File: config.mk
export PLATFORM = asap7
export DESIGN_NAME = register_bank_32
export DESIGN_NICKNAME = d
export VERILOG_FILES = /design/src/rtl/register_bank_32.sv
export SDC_FILE = /design/constraint.sdc
export NUM_CORES = 1
export LEC_CHECK = 0
export ABC_AREA = 1
export BUFFER_PORTS_ARGS = -buffer_cell BUFx4_ASAP7_75t_R
export CORE_MARGIN = 2
export CORE_UTILIZATION = 50
export CORNER = BC
export CTS_BUF_LIST = BUFx2_ASAP7_75t_R
export CTS_CLUSTER_SIZE = 14
export DETAILED_ROUTE_END_ITERATION = 10
export PLACE_DENSITY = 0.77
export SLEW_MARGIN = 0
export SYNTH_ARGS = -nofsm -noshare
export SYNTH_HDL_FRONTEND = slang
export SYNTH_SLANG_ARGS = --single-unit
File: constraint.sdc
# times in ps, capacitances in fF
create_clock -name clk -period 200 [get_ports clk]
set_input_delay 20 -clock clk [delete_from_list [all_inputs] [get_ports clk]]
set_output_delay 20 -clock clk [all_outputs]
set_load 0.5 [all_outputs]
File: src/rtl/register_bank_32.sv
`default_nettype none
// ============================================================================
// Module      : register_bank_32
// Description : Bank of 32 WIDTH-bit registers with a single write port and a
//               sequential clear engine. A clear walks one register per cycle
//               from index 0 to 31, so it takes exactly 32 cycles. The write
//               port is blocked while the clear runs.
// Revision    : 1.0 - initial release
// ----------------------------------------------------------------------------
// Ports
//   clk        in   1          clock; all state changes on the rising edge
//   reset_n    in   1          asynchronous active-low reset
//   wr_valid   in   1          write request valid
//   wr_ready   out  1          write accepted when high (IDLE only)
//   wr_addr    in   5          target register index
//   wr_data    in   WIDTH      write value
//   clr_req    in   1          start a 32-cycle sequential clear
//   clr_busy   out  1          clear sequence in progress
//   regs_flat  out  32*WIDTH   register i on bits [i*WIDTH +: WIDTH]
// Build option
//   REG0_ZERO_EN : when defined, register 0 is hard-wired to zero. Writes to
//                  address 0 still complete the handshake; the data is dropped.
// ============================================================================
module register_bank_32 #(
    parameter int WIDTH = 32
) (
    input  logic                  clk,
    input  logic                  reset_n,
    input  logic                  wr_valid,
    output logic                  wr_ready,
    input  logic [4:0]            wr_addr,
    input  logic [WIDTH-1:0]      wr_data,
    input  logic                  clr_req,
    output logic                  clr_busy,
    output logic [32*WIDTH-1:0]   regs_flat
);

`ifdef REG0_ZERO_EN
    localparam bit REG0_ZERO = 1'b1;
`else
    localparam bit REG0_ZERO = 1'b0;
`endif

    localparam logic [0:0] ST_IDLE  = 1'b0;
    localparam logic [0:0] ST_CLEAR = 1'b1;

    logic [0:0] state;
    logic [0:0] state_next;
    logic [4:0] clr_cnt;
    logic       wr_accept;
    logic       clr_active;

    // ------------------------------------------------------------------
    // State register
    // ------------------------------------------------------------------
    always_ff @(posedge clk or negedge reset_n) begin
        if (!reset_n) begin
            state <= ST_IDLE;
        end else begin
            state <= state_next;
        end
    end

    // ------------------------------------------------------------------
    // Next-state logic. clr_req is only looked at in IDLE, so a request
    // during a clear neither restarts nor stretches it.
    // ------------------------------------------------------------------
    always_comb begin
        state_next = state;
        case (state)
            ST_IDLE:  if (clr_req)          state_next = ST_CLEAR;
            ST_CLEAR: if (clr_cnt == 5'd31) state_next = ST_IDLE;
            default:                        state_next = ST_IDLE;
        endcase
    end

    // ------------------------------------------------------------------
    // Outputs decoded from state only
    // ------------------------------------------------------------------
    always_comb begin
        wr_ready   = 1'b0;
        clr_busy   = 1'b0;
        clr_active = 1'b0;
        case (state)
            ST_IDLE:  wr_ready = 1'b1;
            ST_CLEAR: begin
                clr_busy   = 1'b1;
                clr_active = 1'b1;
            end
            default:  wr_ready = 1'b1;
        endcase
    end

    assign wr_accept = wr_valid && wr_ready;

    // ------------------------------------------------------------------
    // Clear counter. It is held at 0 in IDLE, so every clear starts at
    // register 0. In CLEAR it wraps 31 -> 0 on the same edge that returns
    // the FSM to IDLE.
    // ------------------------------------------------------------------
    always_ff @(posedge clk or negedge reset_n) begin
        if (!reset_n) begin
            clr_cnt <= 5'd0;
        end else if (clr_active) begin
            clr_cnt <= clr_cnt + 5'd1;
        end else begin
            clr_cnt <= 5'd0;
        end
    end

    // ------------------------------------------------------------------
    // Register storage. A write and a clear step can never hit the same
    // cycle: writes are accepted only in IDLE and clear steps only occur
    // in CLEAR.
    // ------------------------------------------------------------------
    for (genvar i = 0; i < 32; i++) begin : g_reg
        if (REG0_ZERO && (i == 0)) begin : g_zero
            assign regs_flat[i*WIDTH +: WIDTH] = '0;
        end else begin : g_ff
            logic [WIDTH-1:0] q;
            always_ff @(posedge clk or negedge reset_n) begin
                if (!reset_n) begin
                    q <= '0;
                end else if (wr_accept && (wr_addr == 5'(i))) begin
                    q <= wr_data;
                end else if (clr_active && (clr_cnt == 5'(i))) begin
                    q <= '0;
                end
            end
            assign regs_flat[i*WIDTH +: WIDTH] = q;
        end
    end

endmodule
`default_nettype wire

Word-level counts from Yosys, hierarchy flattened
Index checks and enable logic that the tools add are counted.
{"block": "word_totals", "reg_bits": 1030, "inputBits": 41}
{"block": "op_classes", "n_addsub": 1, "n_eq_ne": 62, "muxes": 70, "n_bitwise": 1, "reduce_logical": 99}
{"operator": "2-to-1 mux 32 bit", "count": 64}
{"operator": "== test 5 bit, second input constant", "count": 32}
{"operator": "== test 5 x 4 -> 1 bit, second input constant", "count": 16}
{"operator": "logical AND 1 bit", "count": 65}
{"operator": "nonzero test 2 bit", "count": 32}
{"operator": "== test 5 x 3 -> 1 bit, second input constant", "count": 8}
{"operator": "== test 5 x 2 -> 1 bit, second input constant", "count": 4}
{"operator": "== test 5 x 1 -> 1 bit, second input constant", "count": 2}
{"operator": "logical NOT 5 bit", "count": 2}
{"operator": "adder 5 x 1 -> 5 bit, second input constant", "count": 1}
{"operator": "2-to-1 mux 5 bit", "count": 1}
{"operator": "2-to-1 mux 1 bit", "count": 4}
{"operator": "one-hot mux 1 bit (2 select lines)", "count": 1}
{"operator": "inverter 1 bit", "count": 1}

Logic depth before layout (Yosys ltp)
Gate-level depths: netlist of the first run.
{"block": "depth", "word_depth": 4, "depth_mapped": 9}

Least setup slack after synthesis of the first run
OpenSTA, ideal clock, no wires.
{"block": "synth_timing", "kind": "register to register", "from": "register clr_cnt[0]", "to": "register g_reg[6].g_ff.q[10]", "arrival_time_ps": 182.3, "required_ps": 184.7, "setup_slack_ps": 2.4, "path_stages_with_launch": 7, "path_cell_list": "DFFASRHQNx1 -> INVx1 -> NOR2x1 -> NAND3x1 -> NAND2x1 -> BUFx3 -> OAI21x1"}
{"block": "synth_between", "elab_chain_cells": 3}
{"element": "start, declared", "line_no": "49", "text": "logic [4:0] clr_cnt;"}
{"element": "start signal, assigned", "line_no": "105", "text": "clr_cnt <= clr_cnt + 5'd1;"}
{"element": "== test 5 x 3 -> 1 bit", "line_no": "126", "text": "end else if (clr_active && (clr_cnt == 5'(i))) begin"}
{"element": "logical AND 1 bit", "line_no": "126"}
{"element": "nonzero test 2 bit (no source line)"}
{"element": "end signal, assigned", "line_no": "125", "text": "q <= wr_data;"}
{"element": "end, declared", "line_no": "120", "text": "logic [WIDTH-1:0] q;"}
No other way between the ends.
A chain may end at the register's enable or synchronous reset.

Final worst setup path of the first run
{"block": "layout_timing", "from": "register state", "to": "register g_reg[21].g_ff.q[21]"}
{"block": "layout_between", "elab_chain_cells": 4, "word_cells_on_any_way": 7, "cone_classes": "mux: 3; reduce/logical: 4"}
{"element": "start, declared", "line_no": "47", "text": "logic [0:0] state;"}
{"element": "start signal, assigned", "line_no": "60", "text": "state <= state_next;"}
{"element": "2-to-1 mux 1 bit", "line_no": "84", "text": "case (state)"}
{"element": "logical AND 1 bit", "line_no": "94", "text": "assign wr_accept = wr_valid && wr_ready;"}
{"element": "logical AND 1 bit", "line_no": "124", "text": "end else if (wr_accept && (wr_addr == 5'(i))) begin"}
{"element": "2-to-1 mux 32 bit or nonzero test 2 bit (tied branches)"}
{"element": "end signal, assigned", "line_no": "125"}
{"element": "end, declared", "line_no": "120"}
Several ways; a longest one is shown, not always the timed one.

==> results.sh, run 1 <==
export IMPL_status="complete, but fails checks"
export IMPL_failed_checks="negative setup slack"
export IMPL_wirelength_microns=31400
export IMPL_critPathArrivalTime_ps=339
export IMPL_ios=1067
export IMPL_cp_num_buf_inv=6
export IMPL_min_period_over_period_pct=119
export IMPL_place_inst=7215
export IMPL_cp_required_ps=301
export IMPL_syn_to_final_growth_pct=49.5
export IMPL_r2r_end="g_reg[21].g_ff.q[21]"
export IMPL_dieWidth_microns=43.2
export IMPL_ys_seq_area_share_pct=50.8
export IMPL_path_class="flop to flop"
export IMPL_fin_area_sq_um=1150
export IMPL_synth_cell_type_count=21
export IMPL_fin_util_pct=75.5
export IMPL_critPathSlowestCell="DFFASRHQNx1"
export IMPL_cts_root_buf="BUFx2"
export IMPL_min_from="wr_data[8]"
export IMPL_fmax_mhz=4200
export IMPL_htree_levels=4
export IMPL_clock_sinks=1030
export IMPL_multiInputGateArea_sq_um=326
export IMPL_p_per_area_nw_per_um2=15500
export IMPL_core_sq_um=1520
export IMPL_tightest_slew_ps=244
export IMPL_cp_common_cell="BUFx12f"
export IMPL_setup_ws_ps=-38.0
export IMPL_antenna_cells=0
export IMPL_hold_violations=0
export IMPL_syn_area_per_cell_sq_um=0.163
export IMPL_ff2ff_setup_slack_ps=-38
export IMPL_slowest_delay_ps=45
export IMPL_ant_nets=0
export IMPL_seqCellArea_sq_um=390
export IMPL_grt_max_degree=76
export IMPL_yosys_top_cells_count="INVx1, DFFASRHQNx1, OAI21x1, NAND3x1, BUFx3"
export IMPL_p_leak_nw=759
export IMPL_grt_overflow=0
export IMPL_synth_top_cell_area_share_pct=50.8
export IMPL_netlist_area_sq_um=768
export IMPL_setup_viol=2014
export IMPL_syn_inst=4725
export IMPL_dieArea_sq_um=1870
export IMPL_finalWorstPathRequiredPeriod_ps=238
export IMPL_crit_end="g_reg[21].g_ff.q[21]"
export IMPL_ys_ff_latch=1030
export IMPL_nets=8253
export IMPL_path_max_fanout=11
export IMPL_grt_usage_pct=18.1
export IMPL_via_per_inst=7.70
export IMPL_clk_path_buf_depth=3
export IMPL_cp_depth=10
export IMPL_port_buffers=1066
export IMPL_synthTopCellsByArea="DFFASRHQNx1, NAND3x1, OAI21x1"
export IMPL_rr_startpoint="state"
export IMPL_gp_congestion=0.620
export IMPL_dr_first_iter_drc_count=1690
export IMPL_grt_pass1_vias=57000
export IMPL_max_cap_violations=0
export IMPL_startpoint="state"
export IMPL_slew_headroom_pct=23.7
export IMPL_cts_buffers=176
export IMPL_routedWlPerCell_microns=3.61
export IMPL_hold_path_class="input pin to flop"
export IMPL_die_h_microns=43.2
export IMPL_clock_latency_ps=112
export IMPL_synth_async_sr_flop_share_pct=100
export IMPL_crit_family="buffers and inverters"
export IMPL_skew_ps=10.1
export IMPL_vias=66900
export IMPL_yosysWarningCount=1
export IMPL_nFillCells=5236
export IMPL_rsz0062_at_grt="true"
export IMPL_cp_start_kind="flop"
export IMPL_cts_reportedPaths_clkPinSlew_ps=22
export IMPL_crit_chain="BUFx3, BUFx6f, NAND2x2, NOR2x2, BUFx6f, BUFx12f, BUFx12f, BUFx12f, NAND3x1, OAI21x1"
export IMPL_cts_tree="done"
export IMPL_rows=144
export IMPL_layout_drive_gt1_share_pct=41.9
export IMPL_place_hpwl_microns=20200
export IMPL_peakVddDrop_mv=7.05
export IMPL_start_util_pct=50.5
export IMPL_endpoint_kind="flop"
export IMPL_yosys_most_used_dff="DFFASRHQNx1"
export IMPL_post_synth_top_area_cell="DFFASRHQNx1"
export IMPL_dr_pass1_iters=7
export IMPL_synth_most_common_cell="INVx1"
export IMPL_drc=0
export IMPL_drv_slew=0
export IMPL_place_area_sq_um=951
export IMPL_grt_pass1_wl_microns=40000
export IMPL_instances_no_fill=8687
export IMPL_reg2regPathDepth=10
-- power by group --
part           internal [W]  total (W)  switching, W
combinational       0.00322    0.00696       0.00375
clock               0.00174    0.00479       0.00305
sequential          0.00550    0.00603      0.000528
total                0.0105     0.0178       0.00733
-- logic make-up after synthesis --
group | count (synthesis) | share of synthesized area (%)
AOI/OAI and AO/OA | 1026 | 15.6
xor gates and xnor gates | 1 | 0.0209
buffers and inverters | 1487 | 11.0
DFF | 1030 | 50.8
other | 1 | 0.00570
and+or+nand+nor | 1180 | 22.6
-- registers in the layout, summed over array words and instances, names as in the netlist --
name / cells
clr_cnt: 5
state: 1
g.g_ff.q: 1024
-- cells in the final DEF (no fill, tap or decap), drive strengths merged --
cell	count
AND3	2
OA21	2
NAND3	950
NOR2	38
INV	1077
OAI21	1024
BUF	2981
AND2	2
NAND2	189
TIEHI	1030
DFFASRHQN	1030
XOR2	1
-- repair_timing --
item	CTS	global route
cloned	41	51
hold buffers	168	4
pin swaps	53	169
resized for setup	1580	413
setup buffers	866	65
hold endpoints to repair	2055	4
endpoints found under the setup margin	2029	2050
-- cell type report --
| cell class | count | area share [%] |
|---|---|---|
| Sequential cell | 1030 | 34.0 |
| Multi-Input combinational cell | 2208 | 28.4 |
| Timing Repair Buffer | 2725 | 26.7 |
| Inverter | 1041 | 4.18 |
| Tie cell | 1030 | 3.93 |
| Clock buffer | 256 | 1.63 |
| Tap cell | 361 | 0.917 |
| Clock inverter | 36 | 0.205 |
-- routing by layer --
layer	part of all wire (%)	wire length (microns)	vias to the layer above	global-route usage [%]
M1	-	-	20500	-
M2	24	7670	36200	36.7
M3	49	15300	8814	36.9
M4	21	6610	1339	10.5
M5	5.6	1750	16	5.26
M6	0.064	20	0	0
M7	0	0	-	0
-- worst min path at each step --
stage	cells after the start	end	slack, ps
after detailed placement	1	g_reg[0].g_ff.q[19]	23
final	6	g_reg[25].g_ff.q[8]	13
after global routing	9	g_reg[22].g_ff.q[31]	-0.3
after floorplan	0	clr_cnt[0]	3
after CTS	9	g_reg[22].g_ff.q[31]	0.4
after global placement	1	g_reg[0].g_ff.q[19]	23
-- worst register-to-register path: cells and delay by family (launching register included) --
kind / cells / stage delay, ps
buffers and inverters: 6 / 113
and+or+nand+nor: 3 / 58
AOI/OAI and AO/OA: 1 / 12
DFF: 1 / 45
-- metrics by stage --
step	TNS, ps	power, W	hold slack, ps	worst slack [ps]
final	-31394	0.0178	12.8	-38.0
after CTS	-34255	0.0170	0.354	-31.0
after floorplan	0	0.00873	3.10	2.40
after detailed placement	-5915	0.0111	22.8	-19.5
after global routing	-56562	0.0181	-0.259	-43.7
after global placement	-4139	0.0110	22.9	-17.4
No activity file was read; power rests on OpenSTA's default activity.
==> run 2, diff against run 1 <==
CELL_PAD_IN_SITES_DETAIL_PLACEMENT = 1   (was unset)
CELL_PAD_IN_SITES_GLOBAL_PLACEMENT = 2   (was unset)
CORE_UTILIZATION = 36   (was 50)
PLACE_DENSITY = unset   (was 0.77)
PLACE_DENSITY_LB_ADDON = 0.1   (was unset)
==> run 2 against run 1 <==
Compared with the run above:
- critical path type unchanged
- via count fell by 3.4%
- design area down 0.57%
- register-to-register slack got worse by 3 ps
- the flow still finishes with violations (negative setup slack)
==> results.sh, run 2 (synthesis results as in run 1) <==
export IMPL_antenna_cells=0
export IMPL_layout_commonest_cell="BUFx3"
export IMPL_layout_drive_gt1_share_pct=42.4
export IMPL_instances_no_fill=8905
export IMPL_p_per_area_nw_per_um2=15600
export IMPL_peakVddDrop_mv=6.11
export IMPL_fmax_mhz=4150
export IMPL_die_h_microns=50.2
export IMPL_status="complete, but fails checks"
export IMPL_skew_ps=8.90
export IMPL_power_switching_w=0.00716
export IMPL_hold_path_class="input pin to flop"
export IMPL_htree_levels=4
export IMPL_reg2regPathDepth=10
export IMPL_p_seq_share_pct=33.9
export IMPL_routedWlPerCell_microns=3.53
export IMPL_slew_headroom_pct=20.6
export IMPL_swShare_pct=40.3
export IMPL_multiInputGateArea_sq_um=307
export IMPL_ff2ff_setup_slack_ps=-41
export IMPL_clock_latency_ps=112
export IMPL_holdWs_ps=20.7
export IMPL_cp_required_ps=293
export IMPL_largest_register_ffs=1024
export IMPL_failed_checks="negative setup slack"
export IMPL_r2r_end="g_reg[22].g_ff.q[17]"
export IMPL_p_leak_nw=759
export IMPL_grt_usage_pct=14.1
export IMPL_dr_pass1_iters=7
export IMPL_drv_slew=0
export IMPL_grt_max_degree=66
export IMPL_p_total_w=0.0178
export IMPL_cts_root_buf="BUFx2"
export IMPL_setup_ws_ps=-41.1
export IMPL_path_max_fanout=7
export IMPL_grt_pass1_vias=55600
export IMPL_hold_violations=0
export IMPL_wl_m4_microns=4060
export IMPL_critPathArrivalTime_ps=334
export IMPL_core_sq_um=2120
export IMPL_place_hpwl_microns=22500
export IMPL_ant_nets=0
export IMPL_wirelength_microns=31500
export IMPL_cp_start_kind="flop"
export IMPL_setup_viol=1969
export IMPL_start_util_pct=36.3
export IMPL_fin_util_pct=53.9
export IMPL_path_class="flop to flop"
export IMPL_grt_pass1_wl_microns=41900
export IMPL_gp_congestion=0.599
export IMPL_max_cap_violations=0
export IMPL_rsz0062_at_grt="true"
export IMPL_grt_overflow=0
export IMPL_wl_m2_microns=11400
export IMPL_reg_top3="g.g_ff.q (1024), clr_cnt (5), state (1)"
export IMPL_cts_buffers=185
export IMPL_syn_to_final_growth_pct=48.6
export IMPL_seqCellArea_sq_um=390
export IMPL_rr_startpoint="state"
export IMPL_port_buffers=1066
export IMPL_layout_common_cells="BUFx3, DFFASRHQNx1, TIEHIx1"
export IMPL_vias=64600
export IMPL_min_period_over_period_pct=121
export IMPL_p_int_w=0.0106
export IMPL_dieWidth_microns=50.2
export IMPL_nFillCells=14200
export IMPL_nets=8393
export IMPL_p_clk_share_pct=27.8
export IMPL_rows=170
export IMPL_tightest_slew_ps=254
export IMPL_via_per_inst=7.25
export IMPL_ios=1067
export IMPL_wl_m3_microns=14800
export IMPL_p_comb_share_pct=38.4
export IMPL_startpoint="state"
export IMPL_finalWorstPathRequiredPeriod_ps=241
export IMPL_dr_first_iter_drc_count=1331
export IMPL_drc=0
export IMPL_cts_reportedPaths_clkPinSlew_ps=21
export IMPL_clock_sinks=1030
export IMPL_clk_path_buf_depth=3
export IMPL_place_inst=7336
export IMPL_dieArea_sq_um=2520
export IMPL_largest_register="g.g_ff.q"
export IMPL_crit_end="g_reg[22].g_ff.q[17]"
export IMPL_endpoint_kind="flop"
export IMPL_cts_tree="done"
==> run 2: routing by layer <==
metal	global-route usage [%]	vias up	part of all wire (%)
M5	3.40	18	3.7
M2	31.7	37800	36
M1	-	21000	-
M4	6.33	913	13
M6	0.0845	4	0.099
M3	27.8	4853	47
M7	0.0762	-	0.067
==> run 2: layout make-up <==
class | instances | area share [%]
timing repair buffer | 2857 | 27.6
sequential | 1030 | 34.2
clock buffer | 288 | 1.84
inverter | 1041 | 4.32
tap | 426 | 1.09
clock inverter | 26 | 0.141
tie | 1030 | 3.95
multi-input combinational | 2207 | 26.9
==> run 2: worst max-delay path: stages (launching register included) <==
cell and delay, ps:
DFFASRHQNx1 45, BUFx3 18, BUFx6f 13, NAND2x2 11, NOR2x2 14, BUFx6f 19, BUFx12f 15, NAND2x1 19
NAND2x2 17, BUFx3 25, OAI21x1 11
==> run 2: worst min-delay path by stage <==
| stage | from | endpoint | slack, ps | cells after the start |
|---|---|---|---|---|
| 2_1_floorplan | reset_n | clr_cnt[0] | 3 | 0 |
| 3_3_place_gp | reset_n | g_reg[23].g_ff.q[11] | 34 | 1 |
| 3_5_place_dp | reset_n | g_reg[23].g_ff.q[11] | 33 | 1 |
| 4_1_cts | wr_data[31] | g_reg[13].g_ff.q[31] | 0.06 | 9 |
| 5_1_grt | wr_data[17] | g_reg[26].g_ff.q[17] | 0.2 | 8 |
| 6_report | wr_data[17] | g_reg[26].g_ff.q[17] | 21 | 8 |
==> run 2: power groups by stage <==
stage                     registers (W)  logic (W)  clock network, W
final                           0.00602    0.00682           0.00494
after CTS                       0.00601    0.00636           0.00495
after global placement          0.00625    0.00501                 0
after global routing            0.00605    0.00707           0.00525
after detailed placement        0.00625    0.00502                 0
after floorplan                 0.00612    0.00261                 0
==> run 2: through the flow <==
stage               worst slack, ps  area, sq um  setup TNS, ps
global route                  -45.4         1140         -60926
global placement              -11.7          959          -1759
finish                        -41.1         1140         -31458
floorplan                      2.40          813              0
CTS                           -35.7         1100         -45553
detailed placement            -14.7          959          -2341
==> run 2: timing repair <==
action                                  in CTS  in global routing
resized for setup                         1558                360
hold buffers                               185                  8
pin swaps                                   15                 78
gates cloned                                12                 54
setup buffers                              870                130
endpoints found under the setup margin    1981               2050
hold endpoints to repair                  2055                 10
==> run 3, diff against run 2 <==
CORE_UTILIZATION = 40   (was 36)
clock period = 260 ps   (was 200 ps; I/O delays follow)
==> run 3 against run 2 <==
Compared with the run above:
- the run still ends with negative setup slack unresolved
- wire length down 9.3%
- largest power group is now registers
- sequential power is 22% lower
- critical path type unchanged
- fmax shrank 8.4%
- clock-buffer cell count rose by 7
- critical path depth shrank 1
- design area down 15%
==> results.sh, run 3 (synthesis results as in run 1) <==
export IMPL_p_comb_share_pct=29.9
export IMPL_wl_m3_microns=13600
export IMPL_largest_register_ffs=1024
export IMPL_wl_m4_microns=3850
export IMPL_die_h_microns=47.8
export IMPL_max_cap_violations=0
export IMPL_grt_overflow=0
export IMPL_clock_sinks=1030
export IMPL_ios=1067
export IMPL_crit_family="buffers and inverters"
export IMPL_top_layer="M6"
export IMPL_antenna_cells=0
export IMPL_dr_pass1_iters=6
export IMPL_path_class="flop to flop"
export IMPL_cts_root_buf="BUFx2"
export IMPL_critPathArrivalTime_ps=369
export IMPL_p_int_w=0.00715
export IMPL_grt_pass1_vias=50000
export IMPL_cts_tree="done"
export IMPL_place_hpwl_microns=20900
export IMPL_layout_drive_gt1_share_pct=27.4
export IMPL_reg_top3="g.g_ff.q (1024), clr_cnt (5), state (1)"
export IMPL_core_sq_um=1900
export IMPL_syn_to_final_growth_pct=26.6
export IMPL_drv_slew=0
export IMPL_slew_headroom_pct=13.1
export IMPL_grt_pass1_wl_microns=38600
export IMPL_min_period_over_period_pct=101
export IMPL_clk_path_buf_depth=3
export IMPL_drc=0
export IMPL_layout_commonest_cell="BUFx4"
export IMPL_critPathSlowestCell="DFFASRHQNx1"
export IMPL_p_clk_share_pct=31.5
export IMPL_finalWorstPathRequiredPeriod_ps=263
export IMPL_start_util_pct=40.4
export IMPL_layout_common_cells="BUFx4, INVx1, DFFASRHQNx1, TIEHIx1, OAI21x1"
export IMPL_swShare_pct=41.1
export IMPL_clock_latency_ps=113
export IMPL_cp_required_ps=366
export IMPL_power_switching_w=0.00500
export IMPL_dieWidth_microns=47.8
export IMPL_setup_ws_ps=-3.18
export IMPL_rsz0062_at_grt="true"
export IMPL_p_seq_share_pct=38.6
export IMPL_path_max_fanout=27
export IMPL_grt_usage_pct=14.6
export IMPL_p_total_w=0.0122
export IMPL_peakVddDrop_mv=4.16
export IMPL_vias=58400
export IMPL_cts_buffers=183
export IMPL_routedWlPerCell_microns=3.73
export IMPL_rows=161
export IMPL_via_per_inst=7.63
export IMPL_status="complete, but fails checks"
export IMPL_slowest_delay_ps=48
export IMPL_wl_m2_microns=9950
export IMPL_nets=7151
export IMPL_dr_first_iter_drc_count=1136
export IMPL_hold_path_class="input pin to flop"
export IMPL_htree_levels=4
export IMPL_p_per_area_nw_per_um2=12500
export IMPL_cts_reportedPaths_clkPinSlew_ps=20
export IMPL_grt_max_degree=86
export IMPL_hold_violations=0
export IMPL_crit_chain="BUFx3, NAND2x2, BUFx3, NOR2x2, BUFx6f, BUFx6f, NAND3x1, BUFx2, OAI21x1"
export IMPL_failed_checks="negative setup slack"
export IMPL_holdWs_ps=15.9
export IMPL_cp_num_buf_inv=5
export IMPL_port_buffers=1066
export IMPL_endpoint_kind="flop"
export IMPL_largest_register="g.g_ff.q"
export IMPL_dieArea_sq_um=2290
export IMPL_gp_congestion=0.588
export IMPL_wirelength_microns=28500
export IMPL_fmax_mhz=3800
export IMPL_tightest_slew_ps=278
export IMPL_setup_viol=1
export IMPL_skew_ps=8.73
export IMPL_p_leak_nw=490
export IMPL_cp_start_kind="flop"
export IMPL_ant_nets=0
run 3: changes by cell type in the layout (fill, tap and decap cells not counted), sizes merged:
cell  before   now
INV     1067  1070
NOR2      37    38
BUF     3145  1911
run 3: layer usage:
layer	up-vias	track usage, %
M7	-	0
M6	0	0
M5	6	3.33
M4	893	6.41
M3	4460	29.0
M2	34500	32.9
M1	18500	-
run 3: timing repair:
item | CTS | global route
gates cloned | 0 | 1
hold endpoints to repair | 2009 | 16
pin swaps | 0 | 7
resized for setup | 1 | 17
hold buffers | 214 | 8
setup buffers | 1 | 18
endpoints found under the setup margin | 1 | 74
run 3: final cells by class:
class | instances | area (sq um)
inverter | 1041 | 45.6
clock inverter | 29 | 1.76
tie | 1030 | 45.1
tap | 403 | 11.8
timing repair buffer | 1616 | 161
fill | 12500 | 929
clock buffer | 295 | 21.5
sequential | 1030 | 390
multi-input combinational | 2208 | 295
run 3: stage by stage:
stage          setup WS [ps]  TNS (ps)  util [%]  cells  cell area (sq um)
2_1_floorplan           62.4         0         -   5754                813
3_3_place_gp            28.0         0      48.9   7089                930
3_5_place_dp            26.2         0      48.9   7089                930
4_1_cts                 1.29         0      50.9   7628                969
5_1_grt                -1.34     -5.51      51.1   7652                972
6_report               -3.18     -3.18      51.1   7652                972
run 3: power by group through the flow:
stage               clock, W  combinational (W)  sequential, W
global placement           0            0.00353        0.00480
finish               0.00383            0.00364        0.00469
floorplan                  0            0.00200        0.00471
CTS                  0.00384            0.00363        0.00469
detailed placement         0            0.00355        0.00480
global route         0.00408            0.00380        0.00472
run 3: worst min-delay path: cells and delay by family:
family                 cells  cell delay, ps
buffers and inverters      4              84
AOI/OAI and AO/OA          1               6
and+or+nand+nor            1              10
run 3: path summary, 6_finish.rpt:
check | from | end | slack, ps | depth (start not counted)
worst max-delay path | state | g_reg[28].g_ff.q[24] | -3 | 9
max in group asynchronous | reset_n | g_reg[14].g_ff.q[13] | 98 | 8
worst min-delay path | wr_data[31] | g_reg[29].g_ff.q[31] | 16 | 6
min in group asynchronous | reset_n | g_reg[12].g_ff.q[5] | 30 | 6
worst min register to register | g_reg[26].g_ff.q[4] | g_reg[26].g_ff.q[4] | 38 | 1
worst max register to register | state | g_reg[28].g_ff.q[24] | -3 | 9
